### src/rtl/fluid_pkg.sv
// ============================================================================
//  Module      : fluid_pkg
//  Description : Shared Q16.16 types, field word layout and scheduler states.
//  Revision    : 1.0 - initial release
// ============================================================================
`default_nettype none

package fluid_pkg;

    localparam int FRAC_BITS = 16;

    typedef logic [31:0] fix_t;

    // Field RAM word: xn occupies the most significant 32 bits.
    typedef struct packed {
        fix_t xn;
        fix_t yn;
        fix_t mag;
    } field_word_t;

    typedef enum logic [2:0] {
        ST_IDLE     = 3'd0,
        ST_CLEAR    = 3'd1,
        ST_FETCH    = 3'd2,
        ST_WAIT_RD  = 3'd3,
        ST_LAUNCH   = 3'd4,
        ST_WAIT_BLK = 3'd5,
        ST_NEXT     = 3'd6,
        ST_DONE     = 3'd7
    } sched_state_t;

endpackage

`default_nettype wire

### src/rtl/fb_clear.sv
// ============================================================================
//  Module      : fb_clear
//  Description : Frame-buffer clear address generator, one address per cycle.
//  Revision    : 1.0 - initial release
// ============================================================================
`default_nettype none

module fb_clear #(
    parameter int SIZE  = 307200,
    parameter int ADDRW = 19
) (
    input  logic             clk,
    input  logic             rst,
    input  logic             i_start,
    output logic [ADDRW-1:0] o_addr,
    output logic             o_we,
    output logic             o_last
);

    logic             r_active;
    logic [ADDRW-1:0] r_addr;

    always_ff @(posedge clk) begin
        if (rst) begin
            r_active <= 1'b0;
            r_addr   <= '0;
        end else if (i_start) begin
            r_active <= 1'b1;
            r_addr   <= '0;
        end else if (r_active) begin
            if (o_last) begin
                r_active <= 1'b0;
                r_addr   <= '0;
            end else begin
                r_addr <= r_addr + ADDRW'(1);
            end
        end
    end

    assign o_addr = r_addr;
    assign o_we   = r_active;
    assign o_last = r_active && (r_addr == ADDRW'(SIZE - 1));

endmodule

`default_nettype wire

### src/rtl/field_draw_scheduler.sv
// ============================================================================
//  Module      : field_draw_scheduler
//  Description : Walks the vector field, launches draw_block per cell and owns
//                the arbitrated frame-buffer write port (clear vs. draw_block).
//  Revision    : 1.0 - initial release
// ============================================================================
`default_nettype none

module field_draw_scheduler
    import fluid_pkg::*;
#(
    parameter int DRAW_WIDTH       = 640,
    parameter int DRAW_HEIGHT      = 480,
    parameter int DRAW_SIZE        = DRAW_WIDTH * DRAW_HEIGHT,
    parameter int DRAW_ADDRW       = $clog2(DRAW_SIZE),
    parameter int DRAW_DATAW       = 1,
    parameter int FIELD_WIDTH      = 8,
    parameter int FIELD_HEIGHT     = 6,
    parameter int FIELD_SIZE       = FIELD_WIDTH * FIELD_HEIGHT,
    parameter int FIELD_ADDRW      = $clog2(FIELD_SIZE),
    parameter int FIELD_DATAW      = 96,
    parameter int BLOCK_SIZE       = DRAW_WIDTH / FIELD_WIDTH,
    parameter int FIELD_RD_LATENCY = 1
) (
    input  logic                   clk,
    input  logic                   rst,
    input  logic                   start,
    input  logic                   clear_en,
    output logic                   busy,
    output logic                   done,
    output logic [FIELD_ADDRW-1:0] field_addr_read,
    input  logic [FIELD_DATAW-1:0] field_data_out,
    output logic                   blk_start,
    input  logic                   blk_done,
    output logic [31:0]            block_x,
    output logic [31:0]            block_y,
    output logic [31:0]            xn,
    output logic [31:0]            yn,
    output logic [31:0]            mag,
    input  logic [DRAW_ADDRW-1:0]  blk_addr_write,
    input  logic [DRAW_DATAW-1:0]  blk_data_in,
    input  logic                   blk_we,
    output logic [DRAW_ADDRW-1:0]  draw_addr_write,
    output logic [DRAW_DATAW-1:0]  draw_data_in,
    output logic                   draw_we
);

    localparam int COLW = (FIELD_WIDTH > 1) ? $clog2(FIELD_WIDTH) : 1;
    localparam int ROWW = (FIELD_HEIGHT > 1) ? $clog2(FIELD_HEIGHT) : 1;
    localparam int LATW = $clog2(FIELD_RD_LATENCY + 1);

    sched_state_t    r_state;
    logic [COLW-1:0] r_col;
    logic [ROWW-1:0] r_row;
    logic [LATW-1:0] r_rd_cnt;
    fix_t            r_xn;
    fix_t            r_yn;
    fix_t            r_mag;
    fix_t            r_block_x;
    fix_t            r_block_y;

    field_word_t     w_word;
    logic [15:0]     w_cx;
    logic [15:0]     w_cy;
    logic            w_last_col;
    logic            w_last_cell;
    logic            w_clr_start;
    logic            w_clr_we;
    logic            w_clr_last;
    logic [DRAW_ADDRW-1:0] w_clr_addr;

    assign w_word      = field_word_t'(field_data_out[$bits(field_word_t)-1:0]);
    assign w_cx        = 16'(int'(r_col) * BLOCK_SIZE + BLOCK_SIZE / 2);
    assign w_cy        = 16'(int'(r_row) * BLOCK_SIZE + BLOCK_SIZE / 2);
    assign w_last_col  = (r_col == COLW'(FIELD_WIDTH - 1));
    assign w_last_cell = w_last_col && (r_row == ROWW'(FIELD_HEIGHT - 1));
    assign w_clr_start = (r_state == ST_IDLE) && start && clear_en;

    fb_clear #(
        .SIZE  (DRAW_SIZE),
        .ADDRW (DRAW_ADDRW)
    ) u_fb_clear (
        .clk     (clk),
        .rst     (rst),
        .i_start (w_clr_start),
        .o_addr  (w_clr_addr),
        .o_we    (w_clr_we),
        .o_last  (w_clr_last)
    );

    always_ff @(posedge clk) begin
        if (rst) begin
            r_state   <= ST_IDLE;
            r_col     <= '0;
            r_row     <= '0;
            r_rd_cnt  <= '0;
            r_xn      <= '0;
            r_yn      <= '0;
            r_mag     <= '0;
            r_block_x <= '0;
            r_block_y <= '0;
        end else begin
            case (r_state)
                ST_IDLE: begin
                    if (start) begin
                        r_col   <= '0;
                        r_row   <= '0;
                        r_state <= clear_en ? ST_CLEAR : ST_FETCH;
                    end
                end
                ST_CLEAR: begin
                    if (w_clr_last) r_state <= ST_FETCH;
                end
                ST_FETCH: begin
                    r_rd_cnt <= '0;
                    r_state  <= ST_WAIT_RD;
                end
                ST_WAIT_RD: begin
                    // Operands and coordinates stay frozen until the next cell's latch.
                    if (r_rd_cnt == LATW'(FIELD_RD_LATENCY - 1)) begin
                        r_xn      <= w_word.xn;
                        r_yn      <= w_word.yn;
                        r_mag     <= w_word.mag;
                        r_block_x <= fix_t'(w_cx) << FRAC_BITS;
                        r_block_y <= fix_t'(w_cy) << FRAC_BITS;
                        r_state   <= (w_word.mag == '0) ? ST_NEXT : ST_LAUNCH;
                    end else begin
                        r_rd_cnt <= r_rd_cnt + LATW'(1);
                    end
                end
                ST_LAUNCH: begin
                    r_state <= ST_WAIT_BLK;
                end
                ST_WAIT_BLK: begin
                    if (blk_done) r_state <= ST_NEXT;
                end
                ST_NEXT: begin
                    if (w_last_cell) begin
                        r_state <= ST_DONE;
                    end else begin
                        if (w_last_col) begin
                            r_col <= '0;
                            r_row <= r_row + ROWW'(1);
                        end else begin
                            r_col <= r_col + COLW'(1);
                        end
                        r_state <= ST_FETCH;
                    end
                end
                ST_DONE: begin
                    r_state <= ST_IDLE;
                end
                default: r_state <= ST_IDLE;
            endcase
        end
    end

    assign busy            = (r_state != ST_IDLE);
    assign done            = (r_state == ST_DONE);
    assign blk_start       = (r_state == ST_LAUNCH);
    assign field_addr_read = FIELD_ADDRW'(int'(r_row) * FIELD_WIDTH + int'(r_col));
    assign block_x         = r_block_x;
    assign block_y         = r_block_y;
    assign xn              = r_xn;
    assign yn              = r_yn;
    assign mag             = r_mag;

    // Single frame-buffer write port; draw_block writes outside WAIT_BLK are dropped.
    always_comb begin
        draw_addr_write = '0;
        draw_data_in    = '0;
        draw_we         = 1'b0;
        if (r_state == ST_CLEAR) begin
            draw_addr_write = w_clr_addr;
            draw_we         = w_clr_we;
        end else if (r_state == ST_WAIT_BLK) begin
            draw_addr_write = blk_addr_write;
            draw_data_in    = blk_data_in;
            draw_we         = blk_we;
        end
    end

endmodule

`default_nettype wire

### config.mk
export PLATFORM = ihp-sg13g2
export DESIGN_NAME = field_draw_scheduler
export DESIGN_NICKNAME = d
export VERILOG_FILES = /design/src/rtl/fluid_pkg.sv /design/src/rtl/fb_clear.sv /design/src/rtl/field_draw_scheduler.sv
export SDC_FILE = /design/constraint.sdc
export NUM_CORES = 1
export LEC_CHECK = 0
export BUFFER_PORTS_ARGS = -buffer_cell sg13g2_buf_4
export CAP_MARGIN = 0
export CELL_PAD_IN_SITES_DETAIL_PLACEMENT = 0
export CELL_PAD_IN_SITES_GLOBAL_PLACEMENT = 1
export CORE_ASPECT_RATIO = 1.1
export CORE_MARGIN = 17
export CORE_UTILIZATION = 31
export DETAILED_ROUTE_END_ITERATION = 10
export PLACE_DENSITY = 0.84
export SLEW_MARGIN = 20
export SYNTH_ARGS = -nofsm -noshare
export SYNTH_HDL_FRONTEND = slang
export SYNTH_SLANG_ARGS = --single-unit
### constraint.sdc
create_clock -name clk -period 1.2 [get_ports clk]
set_input_delay 0 -clock clk [delete_from_list [all_inputs] [get_ports clk]]
set_output_delay 0 -clock clk [all_outputs]
set_load 0.02 [all_outputs]
==> flow_metrics.tcl, run 1 <==
set metrics [dict create \
    syn_to_final_growth_pct 71.7 \
    finalCriticalPeriod_ns 1.23 \
    detailedRoute.firstPassIterationCount 4 \
    failed_checks "max-fanout violations, negative setup slack" \
    final-hold-violation-count 0 \
    placement.setup.worst_slack_ns 0.0117 \
    grt_start_max_net_pins 17 \
    drtIter0Drc 312 \
    die_width_um 223 \
    status "finished with violations" \
    metal4WireLength_um 687 \
    synth.ff_latch_count 138 \
    critical_path_arrival_ns 1.23 \
    hpwl_mm 26.5 \
    drv_fanout 1 \
    finalNetCount 1508 \
    route.vias.total 6831 \
    drt-metal2-wl_mm 19.6 \
    ioPinCount 312 \
    yosysUniqueCellTypes 32 \
    final.setup_skew_ns 0.00821 \
    clockBufferDepth 3 \
    detailed_place.area_um2 17300 \
    timing.critical_path.fanout_max 6 \
    drive_above_1_share 0.268 \
    synth_area_per_cell_um2 15.5 \
    cts_inserted_buffers 49 \
    final_area_um2 21000 \
    syn_area_um2 12200 \
    core-area_um2 38500 \
    post-synth-top-area-fraction 0.554 \
    tritoncts "built" \
    post-synth-top-area-cell "dfrbpq_1" \
    ys_top_cells_by_area "dfrbpq_1, nand2_1, a21oi_1" \
    dr_wl_metal3_mm 14.6 \
    worst_setup_path_end_kind "primary output" \
    timing.setup.critical_path_class "reg2out" \
    clock_latency_ns 0.37 \
    power_per_cell_area_nw_per_um2 637 \
    fillCellCount 2121 \
    setup_repair_after_global_routing_missed_its_margin "yes" \
    fp-row-count 54 \
    power.switching_fraction 0.174 \
    clock-root-buffer "buf_8" \
    wl_per_cell_um 25.0 \
    maxCapViolCount 0 \
    route.final.wire_length_mm 34.9 \
    power.net_switching_mw 2.33 \
    cts.sinks 138 \
    drc_markers 0 \
    design.die.area_um2 54000 \
    grt_pass1_wl_mm 51.9 \
    synth_flop_cell "dfrbpq_1" \
    postSynthCellCount 788 \
    port-buffer-count 261 \
    max_slew_margin 0.911 \
    internal_cell_power_mw 11.0 \
    hp-class "in2reg" \
    total_leakage_power_nw 1280 \
    finalSetupTns_ns -0.170 \
    grt_antenna_before_repair 0 \
    critical_path.startpoint_type "flip-flop" \
    report.final.slew_viol_count 0 \
    pwr-share-comb 0.094 \
    cp_data_required_time_ns 1.20 \
    final-setup-viol-count 16 \
    globalRouteOverflowTotal 0 \
    p_seq_frac 0.482 \
    start_util 0.317 \
    cts.reportedPaths.clkPinSlew_ns 0.03 \
    synth-seq-area-share 0.554 \
    worst_pin_slew_ns 0.223 \
    vias_in_the_first_global_route 7251 \
    max-vdd-ir-drop_mv 12.8 \
    min_period_over_period 1.03 \
    routabilityCongestion 0.566 \
    tapcell.inserted 0 \
    global_route.usage.total 0.0841 \
    clockPowerShare 0.424 \
    viasPerCell 4.90 \
    fin_ws_ns -0.0336 \
    antennaDiodeCount 0 \
    htree_num_levels 5 \
    ant_nets 0 \
    fmax_mhz 811 \
    ys.warnings.count 1 \
    dieHeight_um 242 \
]
==> per-stage QoR <==
stage	power, mW	utilization	cells	hold slack, ns
after floorplan	6.93	-	974	0.0955
after global placement	7.39	0.449	1222	0.170
after detailed placement	7.40	0.449	1222	0.173
after CTS	13.4	0.534	1385	0.110
after global routing	13.8	0.544	1394	0.0802
final	13.4	0.544	1394	0.116
==> layout by cell type (no fill, tap or decap), drive strengths merged <==
| master | n |
|---|---|
| a21oi | 115 |
| nand4 | 6 |
| xnor2 | 12 |
| or3 | 2 |
| tiehi | 138 |
| a221oi | 2 |
| nand2b | 6 |
| and2 | 9 |
| buf | 424 |
| xor2 | 9 |
| mux2 | 2 |
| and3 | 2 |
| nor3 | 9 |
| nor2b | 5 |
| and4 | 3 |
| nor2 | 39 |
| inv | 39 |
| nand3b | 4 |
| nor4 | 11 |
| a22oi | 21 |
| a21o | 1 |
| nand3 | 14 |
| nand2 | 222 |
| dlygate4sd3 | 99 |
| o21ai | 12 |
| tielo | 50 |
| dfrbpq | 138 |
==> worst paths after layout <==
path / start / to / slack [ns] / cells after the start
max: r_state[0] / draw_addr_write[9] / -0.03 / 6
min: blk_done / r_state[1] / 0.12 / 6
max reg2reg: u_fb_clear.o_addr[3] / u_fb_clear.o_addr[15] / 0.06 / 7
min reg2reg: yn[30] / yn[30] / 0.30 / 2
==> per-layer routing <==
| metal | up-vias | global-route usage | share of wire |
|---|---|---|---|
| Metal1 | 3654 | - | - |
| Metal2 | 3061 | 0.214 | 0.56 |
| Metal4 | 2 | 0.00120 | 0.020 |
| Metal3 | 114 | 0.129 | 0.42 |
| Metal5 | - | 0 | 0.00052 |
==> worst max-delay path, stage by stage, from the launching register on <==
cell,delay [ns]
dfrbpq_2,0.21
nor2b_2,0.11
and2_2,0.19
buf_8,0.11
a22oi_1,0.07
inv_1,0.08
buf_8,0.09
==> timing repair <==
| action | 4_1_cts | 5_1_grt |
|---|---|---|
| hold endpoints to repair | 102 | 0 |
| cloned | 0 | 0 |
| resized for setup | 18 | 49 |
| endpoints found under the setup margin | 22 | 116 |
| pin swaps | 3 | 10 |
| hold buffers | 99 | 0 |
| setup buffers | 5 | 9 |
==> power groups by stage <==
stage          logic, mW  registers [mW]  clock network, mW
2_1_floorplan      0.417            6.51                  0
3_3_place_gp       0.914            6.48                  0
3_5_place_dp       0.917            6.48                  0
4_1_cts             1.16            6.43               5.76
5_1_grt             1.35            6.44               6.04
6_report            1.25            6.43               5.67
==> flip-flops by register name (all words and copies together) (netlist names) <==
name,flops
mag,32
xn,32
yn,32
u_fb_clear.o_addr,19
block_x,7
block_y,6
r_col,3
r_row,3
r_state,3
u_fb_clear.o_we,1
==> synthesized netlist by cell type, types with 3 or more instances <==
library cell and instances:
inv_1 29, and2_1 9, a21oi_1 115, nor2_1 37
nand2_1 222, buf_2 17, dfrbpq_1 138, and4_1 3
nor3_1 9, a22oi_1 21, xnor2_1 12, nand2b_1 6
nand3_1 14, o21ai_1 12, nor4_1 10, nand3b_1 4
buf_1 94, xor2_1 9, nand4_1 6, nor2b_1 5
==> cells by family (layout without fill, tap and decap cells) <==
group	Yosys count	count (layout)	share of synthesized area
buffers and inverters	142	562	0.0846
other	2	188	0.00119
AND/OR/NAND/NOR	332	332	0.216
flip-flops	138	138	0.554
XOR/XNOR	21	21	0.0250
multiplexers	2	2	0.00297
AO/OA/AOI/OAI	151	151	0.116
==> final cells by class <==
cell class | instances | area [um^2] | share of cell area
multi-input cells | 506 | 4460 | 0.213
clock buffers | 49 | 1500 | 0.0718
repair buffers | 474 | 6640 | 0.317
clock inverters | 10 | 54.4 | 0.00260
tie cells | 188 | 1360 | 0.0651
flip-flops and latches | 138 | 6770 | 0.323
inverters | 29 | 163 | 0.00779
No activity file was read; power rests on OpenSTA's default activity.
==> run 2, diff against run 1 <==
--- a/config.mk
+++ b/config.mk
@@ -14,6 +14,7 @@
 export CORE_UTILIZATION = 31
 export DETAILED_ROUTE_END_ITERATION = 10
 export PLACE_DENSITY = 0.84
+export REMOVE_ABC_BUFFERS = 1
 export SLEW_MARGIN = 20
 export SYNTH_ARGS = -nofsm -noshare
 export SYNTH_HDL_FRONTEND = slang
==> flow_metrics.tcl, run 2 (synthesis results as in run 1) <==
set metrics [dict create \
    status "finished with violations" \
    failed_checks "max-fanout violations, negative setup slack" \
    power_per_cell_area_nw_per_um2 635 \
    htree_num_levels 5 \
    critical_path_arrival_ns 1.21 \
    cp_data_required_time_ns 1.20 \
    start_util 0.317 \
    final-setup-viol-count 4 \
    finalSetupTns_ns -0.0159 \
    critical_path.startpoint_type "flip-flop" \
    maxCapViolCount 0 \
    route.vias.total 6936 \
    drtIter0Drc 436 \
    hpwl_mm 26.9 \
    tritoncts "built" \
    placement.setup.worst_slack_ns -0.0324 \
    mostFrequentLayoutCell "buf_4" \
    timing.setup.critical_path_class "reg2out" \
    ant_nets 0 \
    min_to "r_state[1]" \
    reg2reg_depth 7 \
    cts.sinks 138 \
    sum_of_internal_switching_and_leakage_power_mw 13.3 \
    tapcell.inserted 0 \
    ioPinCount 312 \
    finalNetCount 1518 \
    max-vdd-ir-drop_mv 10.6 \
    clock-root-buffer "buf_8" \
    antennaDiodeCount 0 \
    ff2ff_setup_slack_ns 0.06 \
    clockBufferDepth 3 \
    detailed_place.area_um2 17300 \
    fmax_mhz 828 \
    global_route.usage.total 0.0841 \
    fin_ws_ns -0.00742 \
    final.setup_skew_ns 0.0170 \
    grt_antenna_before_repair 0 \
    final-instance-count-excl-fill 1404 \
    max_slew_margin 0.900 \
    clock_latency_ns 0.38 \
    grt_pass1_wl_mm 51.9 \
    fin_hold_ws_ns 0.153 \
    fp-row-count 54 \
    die_width_um 223 \
    core-area_um2 38500 \
    hp-class "in2reg" \
    fin_util 0.545 \
    drv_fanout 1 \
    routabilityCongestion 0.539 \
    syn_to_final_growth_pct 72.1 \
    worst_setup_path_end_kind "primary output" \
    min_period_over_period 1.01 \
    worst_pin_slew_ns 0.250 \
    timing.critical_path.fanout_max 8 \
    port-buffer-count 261 \
    placed_cells_incl_taps 1228 \
    route.final.wire_length_mm 35.0 \
    design.die.area_um2 54000 \
    setup_repair_after_global_routing_missed_its_margin "yes" \
    vias_in_the_first_global_route 7159 \
    cts.reportedPaths.clkPinSlew_ns 0.03 \
    dieHeight_um 242 \
    drc_markers 0 \
    hold_path_depth 6 \
    finalCriticalPeriod_ns 1.21 \
    report.final.slew_viol_count 0 \
    drive_above_1_share 0.267 \
    final-hold-violation-count 0 \
    viasPerCell 4.94 \
    layout.cells.most_common_list "buf_4, nand2_1, tiehi" \
    wl_per_cell_um 25.0 \
    cts_inserted_buffers 49 \
    worst_hold_startpoint "blk_done" \
    total_leakage_power_nw 1280 \
    timing.rr.start "u_fb_clear.o_addr[11]" \
    regToRegEndpoint "u_fb_clear.o_addr[18]" \
    detailedRoute.firstPassIterationCount 5 \
    globalRouteOverflowTotal 0 \
    grt_start_max_net_pins 17 \
    final_area_um2 21000 \
]
run 2: changes by cell type in the layout (fill, tap and decap cells not counted), sizes merged:
cell	previous run	this run
buf	424	434
run 2: power breakdown:
group          total [mW]  internal, mW  switching [mW]
clock network        5.65          3.97            1.68
logic                1.25         0.668           0.582
registers            6.43          6.39          0.0444
run 2: cell type report:
class,instances,area [um^2]
clock buffer,49,1500
clock inverter,10,54.4
tie,188,1360
sequential,138,6770
timing repair buffer,484,6700
multi-input combinational,506,4450
inverter,29,167
fill,2103,17500
run 2: layer usage:
metal / global-route usage / wire length, um / part of all wire / vias up
Metal5: 0 / 10 / 0.00029 / -
Metal4: 0.00513 / 1270 / 0.036 / 4
Metal3: 0.116 / 13300 / 0.38 / 157
Metal2: 0.227 / 20400 / 0.58 / 3095
Metal1: - / - / - / 3680
run 2: repair_timing:
action / in CTS / in global routing
hold endpoints to repair: 103 / 0
gates resized for setup: 28 / 46
hold buffers: 99 / 0
pin swaps: 4 / 15
setup buffers: 6 / 15
setup endpoints to repair: 49 / 134
run 2: worst max path at each step:
stage                          start                   to  slack [ns]
after floorplan           r_state[0]           r_state[1]       -1.82
after global placement    r_state[1]               xn[14]        0.02
after detailed placement  r_state[1]               xn[27]       -0.03
after CTS                 r_state[0]   draw_addr_write[5]       -0.02
after global routing      r_state[0]  draw_addr_write[14]       -0.14
final                     r_state[0]   draw_addr_write[5]      -0.007
run 2: worst max-delay path, cell delays in order, from the launching register on:
cell and delay, ns:
dfrbpq_2 0.20, nor2b_2 0.12, and2_2 0.18, buf_8 0.11, a22oi_1 0.07, inv_1 0.07, buf_8 0.09
==> run 3, diff against run 2 <==
--- a/config.mk
+++ b/config.mk
@@ -13,7 +13,7 @@
 export CORE_MARGIN = 17
 export CORE_UTILIZATION = 31
 export DETAILED_ROUTE_END_ITERATION = 10
-export PLACE_DENSITY = 0.84
+export PLACE_DENSITY = 0.81
 export REMOVE_ABC_BUFFERS = 1
 export SLEW_MARGIN = 20
 export SYNTH_ARGS = -nofsm -noshare
==> constraint.sdc (replaced) <==
create_clock -name clk -period 1.5 [get_ports clk]
set_input_delay 0 -clock clk [delete_from_list [all_inputs] [get_ports clk]]
set_output_delay 0 -clock clk [all_outputs]
set_load 0.02 [all_outputs]
==> flow_metrics.tcl, run 3 (synthesis results as in run 1) <==
set metrics [dict create \
    critical_path.startpoint_type "flip-flop" \
    setup_repair_after_global_routing_missed_its_margin "no" \
    placement.setup.worst_slack_ns 0.211 \
    power_per_cell_area_nw_per_um2 518 \
    detailed_place.area_um2 17200 \
    timing.critical_path.fanout_max 8 \
    min_period_over_period 0.912 \
    final.setup_skew_ns 0.0117 \
    critical_path_arrival_ns 1.37 \
    ff2ff_setup_slack_ns 0.13 \
    status "finished with violations" \
    tapcell.inserted 0 \
    grt_pass1_wl_mm 51.4 \
    final-hold-violation-count 0 \
    final_area_um2 20500 \
    regToRegEndpoint "xn[22]" \
    drc_markers 0 \
    grt_start_max_net_pins 17 \
    drv_fanout 1 \
    detailedRoute.firstPassIterationCount 4 \
    max_slew_margin 0.885 \
    layout.cells.most_common_list "buf_4, nand2_1, dfrbpq_1, tiehi, a21oi_1" \
    min_to "r_state[1]" \
    antennaDiodeCount 0 \
    hpwl_mm 26.4 \
    cts.reportedPaths.clkPinSlew_ns 0.03 \
    clock-root-buffer "buf_8" \
    report.final.slew_viol_count 0 \
    globalRouteOverflowTotal 0 \
    viasPerCell 4.92 \
    maxCapViolCount 0 \
    start_util 0.317 \
    fillCellCount 2099 \
    hold_path_depth 6 \
    vias_in_the_first_global_route 7180 \
    cts.sinks 138 \
    wl_per_cell_um 24.8 \
    dieHeight_um 242 \
    total_leakage_power_nw 1310 \
    worst_setup_path_end_kind "primary output" \
    max-vdd-ir-drop_mv 13.3 \
    worst_pin_slew_ns 0.288 \
    finalSetupTns_ns 0 \
    cp_data_required_time_ns 1.50 \
    fmax_mhz 731 \
    core-area_um2 38500 \
    htree_num_levels 5 \
    drtIter0Drc 359 \
    tritoncts "built" \
    reg2reg_depth 7 \
    syn_to_final_growth_pct 67.8 \
    fin_ws_ns 0.132 \
    mostFrequentLayoutCell "buf_4" \
    finalCriticalPeriod_ns 1.37 \
    grt_antenna_before_repair 0 \
    placed_cells_incl_taps 1213 \
    finalNetCount 1492 \
    fin_util 0.532 \
    drive_above_1_share 0.244 \
    fp-row-count 54 \
    clock_latency_ns 0.38 \
    ant_nets 0 \
    clockBufferDepth 3 \
    final-instance-count-excl-fill 1378 \
    global_route.usage.total 0.0830 \
    die_width_um 223 \
    routabilityCongestion 0.556 \
    final-setup-viol-count 0 \
    route.vias.total 6774 \
    ioPinCount 312 \
    cts_inserted_buffers 49 \
    timing.rr.start "r_state[1]" \
    route.final.wire_length_mm 34.1 \
    failed_checks "max-fanout violations" \
    design.die.area_um2 54000 \
    hp-class "in2reg" \
    timing.setup.critical_path_class "reg2out" \
    port-buffer-count 261 \
    worst_hold_startpoint "blk_done" \
]
==> run 3: cell count changes in the layout (fill, tap and decap cells not counted), moves of 3 or more <==
| cell | delta |
|---|---|
| buf_8 | -21 |
| buf_1 | -10 |
| dlygate4sd3_1 | +6 |
| dfrbpq_1 | +5 |
| dfrbpq_2 | -5 |
| buf_2 | -3 |
| inv_1 | +3 |
| nor2_1 | +3 |
| nor2_2 | -3 |
==> run 3: worst max path at each step <==
stage                           from            endpoint  slack, ns  depth (start not counted)
final                     r_state[1]  draw_addr_write[8]       0.13                          6
after global routing      r_state[1]              xn[18]       0.02                          7
after CTS                 r_state[0]  draw_addr_write[8]       0.01                          6
after detailed placement  r_state[1]               yn[8]       0.21                          7
after global placement    r_state[1]              yn[30]       0.24                          7
after floorplan           r_state[0]          r_state[1]      -1.52                          5
==> run 3: metal layers <==
layer | vias up | track usage | wire length, um
Metal5 | - | 0 | 0
Metal1 | 3625 | - | -
Metal3 | 99 | 0.119 | 13700
Metal2 | 3050 | 0.220 | 19600
Metal4 | 0 | 0.00345 | 894
==> run 3: area by class of cell <==
class	count	area (um^2)	area share
clock buffers	49	1500	0.0735
clock inverters	10	54.4	0.00266
inverters	29	158	0.00771
multi-input cells	506	4400	0.215
flip-flops and latches	138	6760	0.330
tie cells	188	1360	0.0666
repair buffers	458	6230	0.304
==> run 3: per-stage QoR <==
step | power [mW] | hold slack [ns]
2_1_floorplan | 5.48 | 0.0527
3_3_place_gp | 5.91 | 0.168
3_5_place_dp | 5.91 | 0.171
4_1_cts | 10.7 | 0.0873
5_1_grt | 11.0 | 0.103
6_report | 10.6 | 0.111
==> run 3: where the power goes <==
group	total, mW	internal [mW]	switching [mW]
clock	4.54	3.18	1.36
sequential	5.14	5.11	0.0353
combinational	0.924	0.474	0.450
==> run 3: worst max-delay path, stage by stage (launching register included) <==
cell      delay [ns]
dfrbpq_1        0.23
inv_1           0.13
and3_2          0.25
buf_2           0.16
a22oi_1         0.09
inv_1           0.05
buf_4           0.10
==> run 3: what timing repair did <==
| action | 4_1_cts | 5_1_grt |
|---|---|---|
| endpoints found under the hold margin | 104 | 0 |
| setup buffers | 0 | 1 |
| gates resized for setup | 1 | 7 |
| setup endpoints to repair | 1 | 21 |
| pin swaps | 0 | 1 |
| gates cloned | 0 | 0 |
| hold buffers | 105 | 0 |
